## src/rtl/skeleton_frame_controller.sv

```systemverilog
// Frame controller around the convolutional mask stage: holds the N*N image, replays it
// into the mask stage, collects the write-back stream and iterates thinning passes.
module skeleton_frame_controller #(
  parameter int N        = 8,
  parameter int bitSize  = 6,
  parameter int MAX_ITER = 16
) (
  input  logic             clk,
  input  logic             rst_n,
  input  logic             load_valid,
  input  logic [7:0]       load_data,
  input  logic             start,
  input  logic             wr_en,
  input  logic [bitSize:0] wr_addr,
  input  logic [7:0]       wr_data,
  output logic             mask_we,
  output logic [7:0]       mask_data,
  input  logic [bitSize:0] rd_addr,
  output logic [7:0]       rd_data,
  output logic             busy,
  output logic             done,
  output logic             converged,
  output logic             timeout,
  output logic [7:0]       iter_count,
  output logic [bitSize:0] changed_count
);

  localparam int AW = bitSize + 1;
  localparam int NN = N * N;
  localparam int MW = (NN > 1) ? $clog2(NN) : 1;
  localparam int RW = $clog2(2 * NN);
  localparam int TW = $clog2(4 * NN);
  localparam logic [AW:0]   NN_W  = NN[AW:0];
  localparam logic [MW-1:0] LLAST = MW'(NN - 1);
  localparam logic [RW-1:0] RLAST = RW'(2 * NN - 1);
  localparam logic [TW-1:0] TLAST = TW'(4 * NN - 1);
  localparam logic [7:0]    ITER_CAP = 8'(MAX_ITER);

  typedef enum logic [2:0] {
    S_IDLE,
    S_REPLAY,
    S_COLLECT,
    S_CHECK,
    S_DONE
  } state_t;

  state_t         state;
  logic [7:0]     pix [NN];
  logic [MW-1:0]  load_ptr;
  logic [RW-1:0]  rep_cnt;
  logic [TW-1:0]  timer;
  logic           seen_wr;
  logic [AW-1:0]  last_addr;

  logic           host_wr;
  logic           wr_in_range;
  logic           rd_in_range;
  logic           accept;
  logic [MW-1:0]  wr_idx;
  logic [RW-1:0]  rep_next;
  logic [7:0]     next_pix;
  logic [7:0]     first_pix;
  logic [7:0]     iter_next;

  always_comb begin
    host_wr     = (state == S_IDLE) && load_valid;
    wr_in_range = ({1'b0, wr_addr} < NN_W);
    rd_in_range = ({1'b0, rd_addr} < NN_W);
    wr_idx      = wr_addr[MW-1:0];
    accept      = (state == S_COLLECT) && wr_en && wr_in_range &&
                  (!seen_wr || (wr_addr != last_addr));
    rep_next    = rep_cnt + 1'b1;
    next_pix    = pix[MW'(rep_next >> 1)];
    // A load to pixel 0 in the start cycle must be visible in the first replayed pixel.
    first_pix   = (host_wr && (load_ptr == '0)) ? load_data : pix[0];
    iter_next   = iter_count + 8'd1;
    rd_data     = rd_in_range ? pix[rd_addr[MW-1:0]] : '0;
  end

  // Image storage is deliberately left out of reset so a reset keeps the loaded frame.
  always_ff @(posedge clk) begin
    if (host_wr) begin
      pix[load_ptr] <= load_data;
    end else if (accept) begin
      pix[wr_idx] <= wr_data;
    end
  end

  always_ff @(posedge clk or negedge rst_n) begin
    if (!rst_n) begin
      state         <= S_IDLE;
      load_ptr      <= '0;
      rep_cnt       <= '0;
      timer         <= '0;
      seen_wr       <= 1'b0;
      last_addr     <= '0;
      mask_we       <= 1'b0;
      mask_data     <= '0;
      busy          <= 1'b0;
      done          <= 1'b0;
      converged     <= 1'b0;
      timeout       <= 1'b0;
      iter_count    <= '0;
      changed_count <= '0;
    end else begin
      case (state)
        S_IDLE: begin
          if (load_valid) begin
            load_ptr <= (load_ptr == LLAST) ? '0 : load_ptr + 1'b1;
          end
          if (start) begin
            load_ptr   <= '0;
            state      <= S_REPLAY;
            rep_cnt    <= '0;
            mask_we    <= 1'b1;
            mask_data  <= first_pix;
            busy       <= 1'b1;
            done       <= 1'b0;
            iter_count <= '0;
            converged  <= 1'b0;
            timeout    <= 1'b0;
          end
        end

        S_REPLAY: begin
          if (rep_cnt == RLAST) begin
            state         <= S_COLLECT;
            mask_we       <= 1'b0;
            changed_count <= '0;
            seen_wr       <= 1'b0;
            last_addr     <= '0;
            timer         <= '0;
          end else begin
            rep_cnt   <= rep_next;
            mask_data <= next_pix;
          end
        end

        S_COLLECT: begin
          if (wr_en) begin
            seen_wr <= 1'b1;
            if (accept) begin
              last_addr <= wr_addr;
              if ((wr_data != pix[wr_idx]) && (changed_count != '1)) begin
                changed_count <= changed_count + 1'b1;
              end
            end
          end else if (seen_wr) begin
            state <= S_CHECK;
          end else if (timer == TLAST) begin
            state   <= S_DONE;
            timeout <= 1'b1;
            busy    <= 1'b0;
            done    <= 1'b1;
          end else begin
            timer <= timer + 1'b1;
          end
        end

        S_CHECK: begin
          iter_count <= iter_next;
          if (changed_count == '0) begin
            state     <= S_DONE;
            converged <= 1'b1;
            busy      <= 1'b0;
            done      <= 1'b1;
          end else if (iter_next == ITER_CAP) begin
            state <= S_DONE;
            busy  <= 1'b0;
            done  <= 1'b1;
          end else begin
            state     <= S_REPLAY;
            rep_cnt   <= '0;
            mask_we   <= 1'b1;
            mask_data <= pix[0];
          end
        end

        S_DONE: begin
          if (start) begin
            load_ptr   <= '0;
            state      <= S_REPLAY;
            rep_cnt    <= '0;
            mask_we    <= 1'b1;
            mask_data  <= pix[0];
            busy       <= 1'b1;
            done       <= 1'b0;
            iter_count <= '0;
            converged  <= 1'b0;
            timeout    <= 1'b0;
          end
        end

        default: state <= S_IDLE;
      endcase
    end
  end

endmodule

```

## config.mk

```make
export PLATFORM = asap7
export DESIGN_NAME = skeleton_frame_controller
export DESIGN_NICKNAME = d
export VERILOG_FILES = /design/src/rtl/skeleton_frame_controller.sv
export SDC_FILE = /design/constraint.sdc
export NUM_CORES = 1
export LEC_CHECK = 0
export ABC_AREA = 1
export ABC_CLOCK_PERIOD_IN_PS = 1025
export BUFFER_PORTS_ARGS = -buffer_cell BUFx2_ASAP7_75t_R
export CAP_MARGIN = 20
export CORE_UTILIZATION = 45
export CORNER = TC
export CTS_CLUSTER_DIAMETER = 50
export DETAILED_ROUTE_END_ITERATION = 10
export SLEW_MARGIN = 20
export SYNTH_ARGS = -nofsm -noshare
export SYNTH_HDL_FRONTEND = slang
export SYNTH_SLANG_ARGS = --single-unit
```

## constraint.sdc

```tcl
# times in ps, capacitances in fF
create_clock -name clk -period 1025 [get_ports clk]
set_clock_uncertainty 15 [all_clocks]
set_input_delay 205 -clock clk [delete_from_list [all_inputs] [get_ports clk]]
set_output_delay 205 -clock clk [all_outputs]
set_load 5 [all_outputs]
```

==> impl_metrics.yaml, run 1 <==
clock_network:
  cts.sink_count: 572
  clock-root-buffer: "BUFx8"
  cts_max_path_buffers: 3
  h-tree-depth: 2
  ctsHoldBuffers: 0
  post_cts_resized: 0
  numCtsBuffers: 37
  clock_latency_ps: 104
  clk_pin_slew_worst_paths_ps: 15
  cts_tree: "built"
  cts_setup_buffers: 0
die:
  start_util_pct: 45.49
  die-area_mm2: 0.001633
  ioPinCount: 71
  num_rows: 141
  die_y_um: 40.41
  fp.dieW_um: 40.41
  core_area_mm2: 0.001460
sta:
  slew_headroom_pct: 16.59
  period_minus_slack_ps: 944.2
  achievable-frequency_mhz: 1059
  tns_ps: 0
  hold_violations: 0
  tightestPinTransition_ps: 266.9
  slew_violations: 0
  fin_crit_sh_pct: 92.12
  finalSetupViolations: 0
  rsz0062_at_grt: "false"
power:
  leakagePower_nw: 576.1
  ir_drop_mv: 2.421
  p_per_area_mw_per_mm2: 4415
final_layout:
  stdcell_count: 6140
  syn2layout_area_growth_pct: 0.3865
  antennaDiodeCount: 0
  final_common_cell: "AO21x1"
  fin_nets: 5795
  drive_above_1_share_pct: 13.58
  final_cell_mix: "1068 x AO21x1, 852 x NOR2x1, 690 x INVx1, 539 x NAND2x1, 512 x DFFHQNx1"
  stdcell_area_um2: 666.5
route:
  drt_iter0_drc: 1147
  drt-total-wl_mm: 21.18
  via_per_inst: 8.789
  drc: 0
  drtAntennaViolNets: 0
  first_pass_iters: 4
  wire_per_inst_um: 3.449
  num_vias: 53970
setup_path:
  crit_type: "in2out"
  worst_ep_required_time_ps: 805
  worst_ep_arrival_time_ps: 724
  cp-end-kind: "primary output"
  cp-start-kind: "input pin"
  cp_max_fo: 90
hold_path:
  hp-class: "reg2reg"
yosys:
  yosysWarnings: 1
  ys_ff_latch: 572
  syn_area_per_cell_um2: 0.1105
  synth-main-ff-cell: "DFFHQNx1"
  synth_seq_area_share_pct: 25.91
  synthCells: 6009
  async_flop_share_pct: 10.49
  synth_area_um2: 664.0
  yosysUniqueCellTypes: 43
grt:
  grt_usage_pct: 15.09
  grt_pass1_wl_mm: 29.45
  overflow: 0
  grt_max_degree: 113
  first_global_vias: 44530
placement:
  portBuffers: 70
  place_congestion: 0.6138
  dp_cells: 6066
  placed_area_um2: 647.8
  hpwlAfterDp_mm: 13.37
run_status:
  outcome: "complete, no violations"
flow_run:
  cap_violations: 0
routing by layer:
metal	track usage [%]	wire length, um
M7	0	0
M6	0	0
M5	2.484	526
M4	4.279	2894
M3	30.38	10020
M2	36.32	7737
stage by stage:
stage / setup WS, ps / power [mW] / utilization [%] / hold WS [ps]
CTS: 150.6 / 2.901 / 45.46 / 44.18
finish: 80.76 / 2.943 / 45.66 / 43.55
global route: 82.44 / 3.008 / 45.66 / 45.52
global placement: 151.0 / 2.346 / 44.38 / 43.44
detailed placement: 152.8 / 2.351 / 44.38 / 44.39
floorplan: 314.6 / 2.166 / - / 41.05
synthesized netlist by cell type, types with 2 or more instances:
cell         instances  area [um2]
AO21x1            1076       94.13
NOR2x1             852       74.53
INVx1              695       30.40
NAND2x1            539       47.15
DFFHQNx1           512       149.3
OAI21x1            439       51.20
BUFx2              347       25.30
AOI21x1            316       36.86
OA211x2            272       31.73
OR3x1              170       14.87
AND3x1             166       14.52
AO21x2              71       7.246
NAND2x2             66       9.623
OA21x2              64       6.532
BUFx6f              61       8.894
DFFASRHQNx1         60       22.74
BUFx3               53       4.636
NAND3x1             43       6.896
AND2x2              31       2.712
AO32x1              29       3.383
AOI211x1            27       4.724
BUFx4f              19       2.216
BUFx4               15       1.531
XOR2x2              14       2.245
BUFx5               11       1.283
AOI221x1             8       1.633
BUFx12f              8       2.100
AO22x1               7      0.9185
INVx2                7      0.4082
AND3x4               6       1.225
OAI22x1              4      0.5832
AND4x1               3      0.3062
INVx3                3      0.2187
NOR2x2               3      0.4374
AO221x1              2      0.2916
OR4x1                2      0.2041
XOR2x1               2      0.3499
cells by family after synthesis:
kind of cell / synth area share [%]
compound gates: 36.05
simple gates: 26.03
other cells: 0.006588
buf+inv: 11.61
xor+xnor: 0.3909
flops: 25.91
sequential cells by signal, summed over array words and instances, names as in the netlist, 3 cells and up:
| name | cells |
|---|---|
| changed_count | 7 |
| timer | 8 |
| last_addr | 7 |
| rep_cnt | 7 |
| iter_count | 8 |
| mask_data | 8 |
| state | 3 |
| load_ptr | 6 |
| pix | 512 |
final cells by class:
cell class | count | area, um2
Clock buffer | 52 | 14.24
Clock inverter | 14 | 1.443
Fill cell | 7848 | 793.1
Inverter | 706 | 31.45
Multi-Input combinational cell | 4216 | 414.9
Sequential cell | 572 | 172.0
Tap cell | 353 | 10.29
Tie cell | 60 | 2.624
Timing Repair Buffer | 167 | 19.51
where the power goes:
part / switching, mW / internal (mW)
clock: 0.270 / 0.299
sequential: 0.0815 / 0.794
combinational: 0.874 / 0.624
total: 1.23 / 1.72
path summary, 6_finish.rpt:
check / endpoint / startpoint / cells past startpoint / slack (ps)
min: converged / converged / 1 / 44
max reg2reg: pix[36][5] / state[2] / 14 / 369
min reg2reg: converged / converged / 1 / 44
min in group asynchronous: iter_count[6] / rst_n / 2 / 124
max: rd_data[0] / rd_addr[0] / 11 / 81
max in group asynchronous: mask_data[5] / rst_n / 2 / 807
worst max-delay path: stages:
cell and delay [ps]:
BUFx6f 32, INVx4 82, BUFx24 64, OA21x2 52, AO32x1 31, AO21x1 22, AO21x1 27, AO21x1 24
AO21x1 29, AOI21x1 19, BUFx2 35
Power figures use the tool's default switching activity.
==> run 2: changes to the inputs <==
--- a/config.mk
+++ b/config.mk
@@ -7,12 +7,12 @@
 export LEC_CHECK = 0
 export ABC_AREA = 1
 export ABC_CLOCK_PERIOD_IN_PS = 1025
-export BUFFER_PORTS_ARGS = -buffer_cell BUFx2_ASAP7_75t_R
 export CAP_MARGIN = 20
 export CORE_UTILIZATION = 45
 export CORNER = TC
 export CTS_CLUSTER_DIAMETER = 50
 export DETAILED_ROUTE_END_ITERATION = 10
+export DONT_BUFFER_PORTS = 1
 export SLEW_MARGIN = 20
 export SYNTH_ARGS = -nofsm -noshare
 export SYNTH_HDL_FRONTEND = slang
==> run 2 against run 1 <==
Compared with the run above:
- the run now ends with max-slew violations unresolved
- final area shrank 0.78%
- maximum frequency shrank 1.0%
- sequential cell count is the same
- cell count shrank 1.2%
- via count grew 0.37%
- sequential power is essentially flat
- critical path depth grew 11
- hold slack lost 0.29 ps
- routed wire length grew 0.65%
- register-to-register slack gained 16 ps
- clock-buffer cell count grew 1
==> impl_metrics.yaml, run 2 (same netlist as run 1, synthesis figures left out) <==
final_layout:
  fin_nets: 5724
  antennaDiodeCount: 0
  final_cell_mix: "1068 x AO21x1, 852 x NOR2x1, 690 x INVx1, 539 x NAND2x1, 512 x DFFHQNx1"
  syn2layout_area_growth_pct: -0.3931
  top_register: "pix"
  stdcell_area_um2: 661.3
  largest_reg_flops: 512
  stdcell_count: 6066
  final_common_cell: "AO21x1"
  n_fill_cell: 7726
  drive_above_1_share_pct: 12.46
  postLayoutCoreUtil_pct: 45.31
setup_path:
  worst_ep_required_time_ps: 1084
  cp-end-kind: "flip-flop"
  cp_max_fo: 86
  crit_type: "in2reg"
  worst_ep_arrival_time_ps: 1013
  cp-start-kind: "input pin"
sta:
  rsz0062_at_grt: "false"
  achievable-frequency_mhz: 1048
  fin_crit_sh_pct: 93.08
  worst_slack_ps: 70.94
  slew_headroom_pct: -26.87
  slew_violations: 114
  hold_violations: 0
  tightestPinTransition_ps: 406.0
  tns_ps: 0
  finalSetupViolations: 0
  period_minus_slack_ps: 954.1
route:
  via_per_inst: 8.929
  first_pass_iters: 5
  drt_iter0_drc: 1162
  drt-total-wl_mm: 21.32
  drc: 0
  num_vias: 54170
  drtAntennaViolNets: 0
  wire_per_inst_um: 3.514
power:
  leakagePower_nw: 571.6
  p_per_area_mw_per_mm2: 4355
  ir_drop_mv: 2.655
clock_network:
  cts_max_path_buffers: 3
  numCtsBuffers: 37
  ctsHoldBuffers: 0
  clk_pin_slew_worst_paths_ps: 15
  clock-root-buffer: "BUFx8"
  cts.sink_count: 572
  h-tree-depth: 2
  clock_latency_ps: 101
  post_cts_resized: 0
  cts_setup_buffers: 0
  cts_tree: "built"
grt:
  first_global_vias: 44490
  grt_pass1_wl_mm: 29.67
  overflow: 0
  grt_usage_pct: 15.19
  grt_max_degree: 142
hold_path:
  hp-class: "reg2reg"
placement:
  placed_area_um2: 644.1
  place_congestion: 0.6277
  dp_cells: 5995
  hpwlAfterDp_mm: 13.22
  portBuffers: 0
  preCtsSetupSlack_ps: 106.8
die:
  fp.dieW_um: 40.41
  core_area_mm2: 0.001460
  ioPinCount: 71
  start_util_pct: 45.49
  num_rows: 141
  die-area_mm2: 0.001633
  die_y_um: 40.41
run_status:
  outcome: "complete, but fails checks"
  violations: "max-slew violations"
flow_run:
  cap_violations: 0
[run 2: where the power goes]
| part | total (mW) | switching, mW | internal (mW) |
|---|---|---|---|
| combinational | 1.47 | 0.853 | 0.620 |
| sequential | 0.875 | 0.0799 | 0.795 |
| clock | 0.532 | 0.262 | 0.270 |
[run 2: final timing paths]
check	start	to	slack (ps)	depth (start not counted)
worst max-delay path	wr_addr[0]	changed_count[2]	71	22
worst min-delay path	converged	converged	43	1
worst max register to register	state[2]	pix[50][2]	385	12
worst min register to register	converged	converged	43	1
max in group asynchronous	rst_n	changed_count[5]	908	0
min in group asynchronous	rst_n	state[0]	66	0
[run 2: routing by layer]
metal	up-vias	GRT usage (%)	wire, um
M1	19230	-	-
M2	30300	35.92	7641
M3	4318	30.64	10080
M4	316	4.561	2954
M5	8	2.905	630
M6	0	0	5
M7	-	0	0
[run 2: critical path: stages]
cell and delay (ps):
BUFx24 22, BUFx24 27, BUFx24 43, BUFx24 33, BUFx24 88, INVx8 54
BUFx10 45, BUFx6f 38, OAI21x1 12, OAI21x1 19, NOR2x1 21, OAI21x1 21
AOI21x1 16, OAI21x1 26, NAND3x1 15, NAND2x1 15, NOR2x1 15, NAND2x1 16
OAI21x1 16, AOI21x1 45, NAND2x1 20, NAND2x1 15
[run 2: area by class of cell]
cell class,instances,area (um2),area share [%]
Tap cell,353,10.29,1.556
Timing Repair Buffer,96,16.04,2.425
Tie cell,60,2.624,0.3968
Multi-Input combinational cell,4216,414.9,62.74
Inverter,706,31.43,4.753
Sequential cell,572,172.0,26.01
Clock inverter,10,0.7727,0.1168
Clock buffer,53,13.22,2.000
[run 2: metrics by stage]
step / power, mW / hold slack (ps)
6_report: 2.880 / 43.26
5_1_grt: 2.938 / 44.37
4_1_cts: 2.834 / 43.61
3_5_place_dp: 2.320 / 43.64
3_3_place_gp: 2.316 / 43.56
2_1_floorplan: 2.166 / 41.05
